### src/rtl/acker_pkg.sv
// Shared widths, sensor codes and read-FSM encoding for the acquisition data-access block.
package acker_pkg;

  localparam int DATA_WIDTH_DFLT = 14;
  localparam int SENSOR_WIDTH    = 2;

  typedef enum logic [SENSOR_WIDTH-1:0] {
    SENSOR1 = 2'd0,
    SENSOR2 = 2'd1,
    SENSOR3 = 2'd2,
    SENSOR4 = 2'd3
  } sensor_e;

  typedef enum logic {
    RD_IDLE = 1'b0,
    RD_OUT  = 1'b1
  } rd_state_e;

endpackage

### src/rtl/acker_sync_fifo.sv
// Power-of-two synchronous FIFO: storage, wrapping pointers and occupancy count.
// Head word is combinational; caller guarantees writes only when accepted and reads only when non-empty.
module acker_sync_fifo #(
  parameter int WIDTH = 16,
  parameter int DEPTH = 16
) (
  input  logic                   clk_i,
  input  logic                   rst_i,
  input  logic                   wr_en_i,
  input  logic [WIDTH-1:0]       wr_dat_i,
  input  logic                   rd_en_i,
  output logic [WIDTH-1:0]       head_dat_o,
  output logic [$clog2(DEPTH):0] count_o
);

  localparam int PTR_W = $clog2(DEPTH);

  logic [WIDTH-1:0] mem_q [DEPTH];
  logic [PTR_W-1:0] wr_ptr_q;
  logic [PTR_W-1:0] rd_ptr_q;
  logic [PTR_W:0]   count_q;

  always_ff @(posedge clk_i) begin
    if (rst_i) begin
      wr_ptr_q <= '0;
      rd_ptr_q <= '0;
      count_q  <= '0;
    end else begin
      if (wr_en_i) wr_ptr_q <= wr_ptr_q + PTR_W'(1);
      if (rd_en_i) rd_ptr_q <= rd_ptr_q + PTR_W'(1);
      case ({wr_en_i, rd_en_i})
        2'b10:   count_q <= count_q + (PTR_W+1)'(1);
        2'b01:   count_q <= count_q - (PTR_W+1)'(1);
        default: count_q <= count_q;
      endcase
    end
  end

  // When full, wr_ptr == rd_ptr: a same-cycle push overwrites the slot being popped, which is
  // safe because the head is read combinationally before the edge.
  always_ff @(posedge clk_i) begin
    if (!rst_i && wr_en_i) mem_q[wr_ptr_q] <= wr_dat_i;
  end

  assign head_dat_o = mem_q[rd_ptr_q];
  assign count_o    = count_q;

endmodule

### src/rtl/acker_data_access.sv
// Buffers tagged sensor samples for host reads; pop-to-rd_valid latency is one cycle.
// Producer is throttled by a registered ready with one spare slot; samples arriving when truly full are dropped and flagged.
module acker_data_access
  import acker_pkg::*;
#(
  parameter int DATA_WIDTH = DATA_WIDTH_DFLT,
  parameter int DEPTH      = 16
) (
  input  logic                               clock,
  input  logic                               reset,
  input  logic [DATA_WIDTH-1:0]              da_Data_in,
  input  logic                               da_Data_in_valid,
  input  logic [SENSOR_WIDTH-1:0]            da_sensor_type,
  output logic                               da_Ready_for_Data_in,
  input  logic                               rd_req,
  output logic [DATA_WIDTH+SENSOR_WIDTH-1:0] rd_data,
  output logic                               rd_valid,
  output logic [$clog2(DEPTH):0]             fill_level,
  output logic                               overflow,
  input  logic                               clear_overflow
);

  localparam int                ENTRY_W   = DATA_WIDTH + SENSOR_WIDTH;
  localparam int                CNT_W     = $clog2(DEPTH) + 1;
  localparam logic [CNT_W-1:0]  FULL_LVL  = CNT_W'(DEPTH);
  localparam logic [CNT_W-1:0]  READY_LVL = CNT_W'(DEPTH - 2);

  logic [ENTRY_W-1:0] head;
  logic [CNT_W-1:0]   count;
  logic [CNT_W-1:0]   count_nxt;
  logic               full;
  logic               pop;
  logic               push;
  logic               drop;
  logic               ready_d;
  logic               overflow_d;

  rd_state_e          state_q;
  logic               ready_q;
  logic               overflow_q;
  logic               rd_valid_q;
  logic [ENTRY_W-1:0] rd_data_q;

  acker_sync_fifo #(
    .WIDTH (ENTRY_W),
    .DEPTH (DEPTH)
  ) u_fifo (
    .clk_i      (clock),
    .rst_i      (reset),
    .wr_en_i    (push),
    .wr_dat_i   ({da_sensor_type, da_Data_in}),
    .rd_en_i    (pop),
    .head_dat_o (head),
    .count_o    (count)
  );

  // A pop frees the slot that a same-cycle write at full would otherwise be refused.
  always_comb begin
    full       = (count == FULL_LVL);
    pop        = rd_req && (count != '0);
    push       = da_Data_in_valid && (!full || pop);
    drop       = da_Data_in_valid && full && !pop;
    count_nxt  = count + CNT_W'(push) - CNT_W'(pop);
    ready_d    = (count_nxt <= READY_LVL);
    overflow_d = clear_overflow ? 1'b0 : (overflow_q | drop);
  end

  always_ff @(posedge clock) begin
    if (reset) begin
      state_q    <= RD_IDLE;
      rd_valid_q <= 1'b0;
      rd_data_q  <= '0;
      ready_q    <= 1'b1;
      overflow_q <= 1'b0;
    end else begin
      ready_q    <= ready_d;
      overflow_q <= overflow_d;
      case (state_q)
        RD_IDLE: begin
          rd_valid_q <= pop;
          if (pop) begin
            rd_data_q <= head;
            state_q   <= RD_OUT;
          end
        end
        RD_OUT: begin
          // Another request here is served immediately for one word per cycle.
          rd_valid_q <= pop;
          if (pop) begin
            rd_data_q <= head;
            state_q   <= RD_OUT;
          end else begin
            state_q   <= RD_IDLE;
          end
        end
        default: begin
          rd_valid_q <= 1'b0;
          state_q    <= RD_IDLE;
        end
      endcase
    end
  end

  assign da_Ready_for_Data_in = ready_q;
  assign overflow             = overflow_q;
  assign rd_valid             = rd_valid_q;
  assign rd_data              = rd_data_q;
  assign fill_level           = count;

endmodule

### config.mk
export PLATFORM = ihp-sg13g2
export DESIGN_NAME = acker_data_access
export DESIGN_NICKNAME = d
export VERILOG_FILES = /design/src/rtl/acker_pkg.sv /design/src/rtl/acker_sync_fifo.sv /design/src/rtl/acker_data_access.sv
export SDC_FILE = /design/constraint.sdc
export NUM_CORES = 1
export LEC_CHECK = 0
export ABC_AREA = 1
export BUFFER_PORTS_ARGS = -buffer_cell sg13g2_buf_2
export CAP_MARGIN = 20
export CORE_MARGIN = 20
export CORE_UTILIZATION = 24
export DETAILED_ROUTE_END_ITERATION = 6
export MAX_ROUTING_LAYER = Metal4
export SETUP_SLACK_MARGIN = 0.02
export SKIP_CTS_REPAIR_TIMING = 1
export SKIP_LAST_GASP = 1
export SLEW_MARGIN = 40
export SYNTH_ARGS = -nofsm -noshare
export SYNTH_HDL_FRONTEND = slang
export SYNTH_HIERARCHICAL = 1
export SYNTH_SLANG_ARGS = --single-unit
### constraint.sdc
create_clock -name clock -period 2.77 [get_ports clock]
set_input_delay 0.277 -clock clock [delete_from_list [all_inputs] [get_ports clock]]
set_output_delay 0.277 -clock clock [all_outputs]
set_load 0.01 [all_outputs]
After elaboration in Yosys (flattened, before gate mapping)
Memories as Yosys holds them, arrays and structs flattened. A register that Yosys moved wholly into a read port is not among the register bits.
Cells that the tools add are included.
- flip-flop bits (word level): 16
- bits in writable memories: 256
- bits of input ports: 21
- output and inout bits: 24
- logic and storage cells: 33
- memories kept: 1
- memories (memory ; depth ; width ; rd ports ; clocked after memory_dff ; write ports ; line ; text):
    u_fifo.mem_q ; 16 ; 16 ; 1 ; 1 ; 1 ; acker_sync_fifo.sv:18 ; logic [WIDTH-1:0] mem_q [DEPTH];
- add/subtract/negate cells: 6
- magnitude comparators: 1
- equality and inequality tests: 3
- mux-type cells: 3
- bitwise operators: 1
- reductions and logical operators: 12
- operators by type and width (cell ; count):
    case mux 5 bit (2 select lines) ; 1
    adder 4 x 1 -> 4 bit (second input constant) ; 2
    adder 5 x 1 -> 5 bit ; 1
    adder 5 x 1 -> 5 bit (second input constant) ; 1
    == test 5 bit (second input constant) ; 1
    less-or-equal comparator 5 x 4 -> 1 bit (second input constant) ; 1
    logical AND 1 bit ; 5
    nonzero test 5 bit ; 1
    subtractor 5 x 1 -> 5 bit ; 1
    subtractor 5 x 1 -> 5 bit (second input constant) ; 1
    logical NOT 1 bit ; 3
    == test 2 x 1 -> 1 bit (second input constant) ; 1
    == test 2 bit (second input constant) ; 1
    two-way mux 1 bit ; 2
    nonzero test 2 bit ; 1
    OR reduction 2 bit ; 1
    logical OR 1 bit ; 1
    bitwise OR 1 bit ; 1

Longest topological paths before layout
Gate-level depths: netlist (run 1).
- depth after elaboration: 7
- mapped depth: 16
- gate-level depth less buffers: 16

Cells and area by module
Netlist (run 1), hierarchy kept.
- modules (own cells, without submodules) (module ; times used ; cells an instance ; area an instance (um^2) ; seq. area each (um^2)):
    acker_sync_fifo ; 1 ; 1530 ; 24135.0 ; 13373.9
    acker_data_access ; 1 ; 117 ; 1723.7 ; 930.8

Least setup slack after synthesis (run 1)
Ideal clock, no wire load.
- kind: register to register
- from: register u_fifo.count_q[1] (netlist: u_fifo/count_o[1])
- to: register u_fifo.count_q[3] (netlist: u_fifo/count_o[3])
- library setup time: 0.120 ns
- arrival time: 1.372 ns
- required time: 2.650 ns
- path slack: 1.278 ns
- stages on the path, launching flop included: 17
- path buffers: 2
- period minus slack after synthesis: 1.492 ns
- cells stage by stage: dfrbpq_1 > nor2_2 > nand4_1 > nand2_1 > buf_8 > buf_1 > inv_1 > nand2_2 > nand2_1 > nand2_1 > nor2b_1 > nand2_1 > nand2_1 > nand2_1 > nand2_1 > nand2_1 > nor2b_1
- cells in the longest elaborated chain, start to end: 6
- elaborated cells between the ends (all ways): 12
- classes of those cells: add/sub: 2; eq/ne: 3; mux: 1; reduce/logical: 6
- ends and longest elaborated chain (element ; line ; text):
    start: declaration ; acker_sync_fifo.sv:21 ; logic [PTR_W:0] count_q;
    start signal: assignment ; acker_sync_fifo.sv:32 ; 2'b10: count_q <= count_q + (PTR_W+1)'(1);
    start signal: assignment ; acker_sync_fifo.sv:33 ; 2'b01: count_q <= count_q - (PTR_W+1)'(1);
    start signal: assignment ; acker_sync_fifo.sv:34 ; default: count_q <= count_q;
    nonzero test 5 bit (*) ; acker_data_access.sv:60 ; pop = rd_req && (count != '0);
    logical AND 1 bit (*) ; acker_data_access.sv:60 ;
    named net pop ; acker_data_access.sv:32 ; logic pop;
    logical OR 1 bit ; acker_data_access.sv:61 ; push = da_Data_in_valid && (!full || pop);
    logical AND 1 bit ; acker_data_access.sv:61 ;
    == test 2 x 1 -> 1 bit / == test 2 bit (equally long branches) ; acker_sync_fifo.sv:31 ; case ({wr_en_i, rd_en_i})
    case mux 5 bit (2 select lines) / nonzero test 2 bit (equally long branches) ; n/a ;
The timed path passes the listed nets; every way through them passes the cells marked *.
A chain may end at the register's enable or synchronous reset.

Final worst setup path (run 1)
- from: register u_fifo.count_q[3] (netlist: u_fifo/count_o[3])
- to: memory u_fifo.mem_q[13][9]
- cells in the longest elaborated chain, start to end: 7
- elaborated cells between the ends (all ways): 9
- classes of those cells: eq/ne: 1; mux: 2; reduce/logical: 6
- ends and longest elaborated chain (element ; line ; text):
    == test 5 bit / nonzero test 5 bit (equally long branches) ; acker_data_access.sv:59, acker_data_access.sv:60 ;
    logical NOT 1 bit / logical AND 1 bit (equally long branches) ; acker_data_access.sv:61, acker_data_access.sv:60 ;
    logical OR 1 bit (*) ; acker_data_access.sv:61 ;
    logical AND 1 bit (*) ; acker_data_access.sv:61 ;
    named net push ; acker_data_access.sv:33 ; logic push;
    logical AND 1 bit (*) ; acker_sync_fifo.sv:42 ; if (!rst_i && wr_en_i) mem_q[wr_ptr_q] <= wr_dat_i;
    two-way mux 1 bit (*) ; acker_sync_fifo.sv:42 ;
    two-way mux 1 bit (not written as such) (*) ; acker_sync_fifo.sv:42 ;
    end: declaration ; acker_sync_fifo.sv:18 ;
Marks and branches as above.

==> flow_summary.json, run 1 <==
{
  "cts_inserted_buffers": 46,
  "powerDensity_nw_per_um2": 379,
  "rsz0062_at_grt": "no",
  "finalNetCount": 2108,
  "dieWidth_um": 368,
  "synth.avg_cell_area_um2": 15.7,
  "seq_area_frac_synth": 0.553,
  "first_global_vias": 11900,
  "min_from": "clear_overflow",
  "reg2reg_to": "u_fifo/mem_q[13][9]$_DFFE_PP_",
  "cts-root-buf": "buf_16",
  "design_area_um2": 30600,
  "drv_fanout": 0,
  "ios": 45,
  "worstSetupStartpointType": "register",
  "grt_antenna_before_repair": 0,
  "finalMaxSlewViolations": 0,
  "grt_remaining_overflow": 0,
  "crit_fanout": 8,
  "arrival_ns": 2.09,
  "yosysWarnings": 4,
  "multiInputGateArea_um2": 9320,
  "insertion_delay_ns": 0.27,
  "min_path_type": "in -> reg",
  "nWellTaps": 0,
  "maxCapViolations": 0,
  "p_sw_mw": 2.31,
  "final_util": 0.287,
  "relSlewSlack": 0.760,
  "syn_to_final_growth_pct": 18.3,
  "vias_per_cell": 5.61,
  "worst_pin_slew_ns": 0.602,
  "num_antenna_cells": 0,
  "ant_nets": 0,
  "final-hold-violation-count": 0,
  "grtUsageTotal": 0.0699,
  "route.metal4.wl_um": 1450,
  "required_ns": 2.89,
  "finalCriticalPeriod_ns": 1.96,
  "drtIter0Drc": 539,
  "power.leakage_nw": 4880,
  "fin_crit_sh": 0.708,
  "io_buffers": 44,
  "endpoint_kind": "register",
  "syn_inst": 1647,
  "dp_cells": 2039,
  "postPlaceCellArea_um2": 28400,
  "synth_ff_type": "dfrbpq_1",
  "grt_pass1_wl_um": 81400,
  "regArea_um2": 14300,
  "die_h_um": 368,
  "rows": 86,
  "cts_sinks": 292,
  "netlist_top_cells_area": "dfrbpq_1 55%, o21ai_1 13%, nand2_1 8.7%",
  "die_area_um2": 136000,
  "post-place-ws_ns": 0.780,
  "holdWs_ns": 0.133,
  "final_cells": 2089,
  "clkSlewWorstSetupHoldPaths_ns": 0.02,
  "outcome": "finished, final reports clean",
  "wl_metal3_um": 26700,
  "via_count": 11700,
  "fin_ws_ns": 0.809,
  "clockPowerShare": 0.333,
  "power_mw": 11.6,
  "drt_first_pass_iters": 5,
  "rr_startpoint": "u_fifo/count_o[3]$_SDFFE_PP0P_",
  "yosys.area.top_type_share": 0.553,
  "synth_largest_area_cell": "dfrbpq_1",
  "setup_viol": 0,
  "r2r_cells": 10,
  "wl_um": 53400,
  "ir_drop_v": 0.0209,
  "grt_max_degree": 9,
  "skew_ns": 0.00700,
  "hold_path_end": "overflow$_SDFF_PP0_",
  "n_fill_cell": 7193,
  "fin_setup_tns_ns": 0,
  "timing.reg2reg.setup_slack_ns": 0.81,
  "critical_path_class": "reg -> reg",
  "ys_types": 27,
  "p_sw_frac": 0.199,
  "whs_path_depth": 2,
  "clock.fmax_mhz": 510,
  "drive_above_1_share": 0.0766,
  "top_layer": "Metal4",
  "design.core.area_um2": 107000,
  "seqPwrFrac": 0.553,
  "initial_core_util": 0.243,
  "cts_max_level": 3,
  "cts_tree": "done",
  "ys_ff_latch": 292,
  "metal2Wirelength_um": 25200,
  "hpwl_um": 40700,
  "synthTopCellsByCount": "362 x o21ai_1, 309 x nand2_1, 292 x dfrbpq_1, 143 x nand3_1, 142 x inv_1",
  "internal_power_mw": 9.29,
  "routabilityCongestion": 0.602,
  "pwr-share-comb": 0.114,
  "yosysMostFrequentCell": "o21ai_1",
  "ctsLongestPathBuffers": 3,
  "drc": 0,
  "syn_area_um2": 25900,
  "wl_per_cell_um": 25.6
}
## how the worst max path moves through the flow
stage / from / endpoint / slack, ns / cells after the start
CTS: u_fifo/count_o[3]$_SDFFE_PP0P_ / u_fifo/mem_q[8][6]$_DFFE_PP_ / 0.76 / 9
global placement: rd_req / u_fifo/mem_q[8][6]$_DFFE_PP_ / 0.77 / 10
finish: u_fifo/count_o[3]$_SDFFE_PP0P_ / u_fifo/mem_q[13][9]$_DFFE_PP_ / 0.81 / 10
floorplan: u_fifo/count_o[1]$_SDFFE_PP0P_ / u_fifo/count_o[3]$_SDFFE_PP0P_ / 1.28 / 16
detailed placement: u_fifo/count_o[3]$_SDFFE_PP0P_ / u_fifo/mem_q[8][6]$_DFFE_PP_ / 0.78 / 9
global route: u_fifo/count_o[3]$_SDFFE_PP0P_ / u_fifo/mem_q[8][11]$_DFFE_PP_ / 0.60 / 9
## power by group through the flow
stage | combinational (mW) | clock, mW | sequential [mW]
2_1_floorplan | 0.878 | 0 | 6.43
3_3_place_gp | 1.30 | 0 | 6.46
3_5_place_dp | 1.31 | 0 | 6.47
4_1_cts | 1.32 | 3.89 | 6.43
5_1_grt | 1.50 | 4.06 | 6.45
6_report | 1.32 | 3.87 | 6.42
## worst max-delay path: stages (launching register included)
cell and delay [ns]:
dfrbpq_1 0.25, nor3_1 0.10, nand3_1 0.06, nand2_1 0.09
inv_1 0.13, nand2_2 0.11, nor3_2 0.19, nand2_2 0.25
buf_1 0.26, buf_1 0.23, o21ai_1 0.14
## logic make-up (layout without fill, tap and decap cells)
family	Yosys count	in the layout	share of synthesized area
AO/OA/AOI/OAI	476	476	0.167
XOR/XNOR	3	3	0.00168
buffers and inverters	275	427	0.0857
flip-flops	292	292	0.553
other	2	292	0.000561
AND/OR/NAND/NOR	599	599	0.192
## state kept, by name, summed over array words and instances (netlist names), named ones only
name and count:
u_fifo/mem_q 256, rd_data 16, u_fifo/rd_ptr_q 4, da_Ready_for_Data_in 1
rd_valid 1, u_fifo/wr_ptr_q 4, u_fifo/count_o 5, overflow 1
## layout make-up
class	count	share of cell area
clock inverter	1	0.000356
timing repair buffer	230	0.0578
tie	292	0.0693
inverter	147	0.0273
multi-input combinational	1078	0.305
sequential	292	0.468
clock buffer	49	0.0727
## routing by layer
metal | up-vias | track usage
Metal3 | 181 | 0.0931
Metal1 | 6230 | -
Metal5 | - | -
Metal4 | 0 | 0.000961
Metal2 | 5298 | 0.110
## placed cells by master (no fill, tap or decap), drive strengths merged, types with 24 or more instances in the layout
| cell | count |
|---|---|
| nand2 | 355 |
| a21oi | 110 |
| nand2b | 49 |
| buf | 279 |
| tiehi | 292 |
| o21ai | 362 |
| nor2 | 24 |
| inv | 148 |
| nand3 | 143 |
| dfrbpq | 292 |
Note: power is estimated with default switching activity, not from simulation.
==> inputs of run 2 (changes only) <==
Settings changed: ABC_AREA 1 to 0.
Clock period 2.77 ns to 1.71 ns, I/O delays scaled along.
==> run 2 against run 1 <==
Effect of this change:
- synthesized cell count fell by 44%
- worst setup slack got worse by 0.72 ns
- largest power group unchanged
- sequential power rose by 68%
- clock power rose by 61%
- fmax rose by 21%
- critical endpoint is now u_fifo/mem_q[13][15]$_DFFE_PP_
- clock-buffer cell count did not move
- flip-flop and latch count did not move
==> flow_summary.json, run 2 <==
{
  "required_ns": 1.85,
  "crit_chain": "or4_1 -> nor3_1 -> nor2b_2 -> buf_1 -> nand3_1 -> nor2_1 -> buf_1 -> mux2_1",
  "crit_family": "simple AND/OR/NAND/NOR gates",
  "synthMuxAreaShare": 0.284,
  "yosysWarnings": 4,
  "drt_first_pass_iters": 4,
  "final_cells": 1349,
  "layout_common_cells": "292 x dfrbpq_1, 292 x tiehi, 256 x mux2_1, 80 x buf_1, 71 x buf_2",
  "io_buffers": 44,
  "fin_setup_tns_ns": 0,
  "rr_startpoint": "u_fifo/count_o[2]$_SDFFE_PP0P_",
  "wl_per_cell_um": 32.3,
  "timing.reg2reg.setup_slack_ns": 0.09,
  "r2r_cells": 8,
  "drive_above_1_share": 0.139,
  "grt_antenna_before_repair": 0,
  "die_h_um": 362,
  "worst-path-buf-inv": 2,
  "endpoint": "u_fifo/mem_q[13][15]$_DFFE_PP_",
  "grtUsageTotal": 0.0592,
  "cts_max_level": 3,
  "slowest_stage": "nor2_1",
  "clockPowerShare": 0.308,
  "largest_reg_flops": 256,
  "insertion_delay_ns": 0.26,
  "hpwl_um": 32600,
  "synth.avg_cell_area_um2": 27.0,
  "crit_fanout": 5,
  "regArea_um2": 14300,
  "crit_top_cell": "buf_1",
  "crit_cells": 8,
  "finalMaxSlewViolations": 0,
  "routabilityCongestion": 0.576,
  "pwr-share-comb": 0.156,
  "ctsLongestPathBuffers": 3,
  "grt_pass1_wl_um": 66000,
  "nWellTaps": 0,
  "ys_ff_latch": 292,
  "drtIter0Drc": 202,
  "synth_ff_type": "dfrbpq_1",
  "final_util": 0.290,
  "rsz0062_at_grt": "yes",
  "cts_tree": "done",
  "first_global_vias": 8896,
  "powerDensity_nw_per_um2": 681,
  "largest-register": "u_fifo/mem_q",
  "cpPeakStageDelay_ns": 0.25,
  "dieWidth_um": 362,
  "design.core.area_um2": 102000,
  "cts_sinks": 292,
  "die_area_um2": 131000,
  "arrival_ns": 1.76,
  "finalCriticalPeriod_ns": 1.62,
  "rows": 84,
  "crit_path_start": "u_fifo/count_o[2]$_SDFFE_PP0P_",
  "netlist_top_cells_area": "dfrbpq_1 57%, mux2_1 19%, mux4_1 9.8%",
  "relSlewSlack": 0.813,
  "synthXorXnorAreaFrac": 0.00640,
  "fin_ws_ns": 0.0913,
  "seq_area_frac_synth": 0.573,
  "syn_to_final_growth_pct": 19.0,
  "drc": 0,
  "syn_inst": 924,
  "power_mw": 20.2,
  "cts-root-buf": "buf_16",
  "n_fill_cell": 6538,
  "final-hold-violation-count": 0,
  "internal_power_mw": 16.4,
  "grt_remaining_overflow": 0,
  "post-place-ws_ns": -0.0591,
  "synth-simple-area-share": 0.0486,
  "dp_cells": 1296,
  "outcome": "finished, final reports clean",
  "seqPwrFrac": 0.536,
  "grt_max_degree": 9,
  "clock.fmax_mhz": 618,
  "worstSetupStartpointType": "register",
  "finalNetCount": 1368,
  "multiInputGateArea_um2": 9120,
  "p_sw_frac": 0.189,
  "fin_crit_sh": 0.947,
  "yosys.area.top_type_share": 0.573,
  "drv_fanout": 0,
  "synth-compound-area-share": 0.0262,
  "ios": 45,
  "num_antenna_cells": 0,
  "clkSlewWorstSetupHoldPaths_ns": 0.02,
  "synthTopCellsByCount": "292 x dfrbpq_1, 256 x mux2_1, 64 x mux4_1, 50 x buf_1, 38 x nand2_1",
  "via_count": 7833,
  "critical_path_class": "reg -> reg",
  "wl_um": 43600,
  "ir_drop_v": 0.0118,
  "power.leakage_nw": 4730,
  "endpoint_kind": "register",
  "worst_pin_slew_ns": 0.470,
  "min_path_type": "in -> reg",
  "initial_core_util": 0.244,
  "maxCapViolations": 0,
  "skew_ns": 0.00416,
  "reg2reg_to": "u_fifo/mem_q[13][15]$_DFFE_PP_",
  "synth_comb_area_leader": "multiplexers",
  "vias_per_cell": 5.81,
  "ant_nets": 0,
  "syn_area_um2": 25000,
  "synth_largest_area_cell": "dfrbpq_1",
  "yosysMostFrequentCell": "dfrbpq_1",
  "setup_viol": 0,
  "cts_inserted_buffers": 46,
  "ys_types": 36,
  "p_sw_mw": 3.81
}
-- run 2: cell types whose count changed after synthesis, moves of 28 or more --
| cell | change |
|---|---|
| nand2b_1 | -41 |
| inv_1 | -136 |
| nand3_1 | -136 |
| o21ai_1 | -358 |
| mux2_1 | +256 |
| a21oi_1 | -96 |
| mux4_1 | +64 |
| nand2_1 | -271 |
| a22oi_1 | +28 |
| nand2_2 | -28 |
-- run 2: worst min-delay path by stage --
| stage | from | end | slack [ns] | cells past startpoint |
|---|---|---|---|---|
| after floorplan | clear_overflow | overflow$_SDFF_PP0_ | 0.23 | 1 |
| after global placement | overflow$_SDFF_PP0_ | overflow$_SDFF_PP0_ | 0.28 | 2 |
| after detailed placement | overflow$_SDFF_PP0_ | overflow$_SDFF_PP0_ | 0.29 | 2 |
| after CTS | clear_overflow | overflow$_SDFF_PP0_ | -0.02 | 2 |
| after global routing | da_Data_in[8] | u_fifo/mem_q[2][8]$_DFFE_PP_ | 0.07 | 2 |
| final | reset | u_fifo/wr_ptr_q[2]$_SDFFE_PP0P_ | 0.11 | 2 |
-- run 2: kinds of logic (layout without fill, tap and decap cells) --
group / count (synthesis) / count (layout)
simple gates: 133 / 133
mux: 320 / 320
xor+xnor: 11 / 11
buf+inv: 106 / 241
compound gates: 60 / 60
other cells: 2 / 292
flops: 292 / 292
-- run 2: through the flow --
step | cell area [µm²] | hold slack, ns
5_1_grt | 29700 | 0.0703
4_1_cts | 29600 | -0.0162
3_5_place_dp | 27400 | 0.285
6_report | 29700 | 0.109
3_3_place_gp | 27400 | 0.280
2_1_floorplan | 27100 | 0.229
-- run 2: final cells by class --
type,instances,share of cell area
Tie cell,292,0.0714
Clock inverter,1,0.000367
Timing Repair Buffer,184,0.0626
Clock buffer,49,0.0749
Sequential cell,292,0.482
Multi-Input combinational cell,524,0.307
Inverter,7,0.00171
-- run 2: metal layers --
metal | routed length, µm | vias up | part of all wire | track usage
Metal1 | - | 4208 | - | -
Metal2 | 22800 | 3574 | 0.52 | 0.100
Metal3 | 20500 | 51 | 0.47 | 0.0739
Metal4 | 237 | 0 | 0.0054 | 0
Metal5 | 0 | - | 0 | -
-- run 2: power groups by stage --
stage	clock network [mW]	logic (mW)	registers, mW
after global placement	0	3.20	10.9
after global routing	6.56	3.48	10.9
after detailed placement	0	3.23	10.9
final	6.23	3.15	10.8
after CTS	6.29	3.25	10.8
after floorplan	0	2.34	10.8
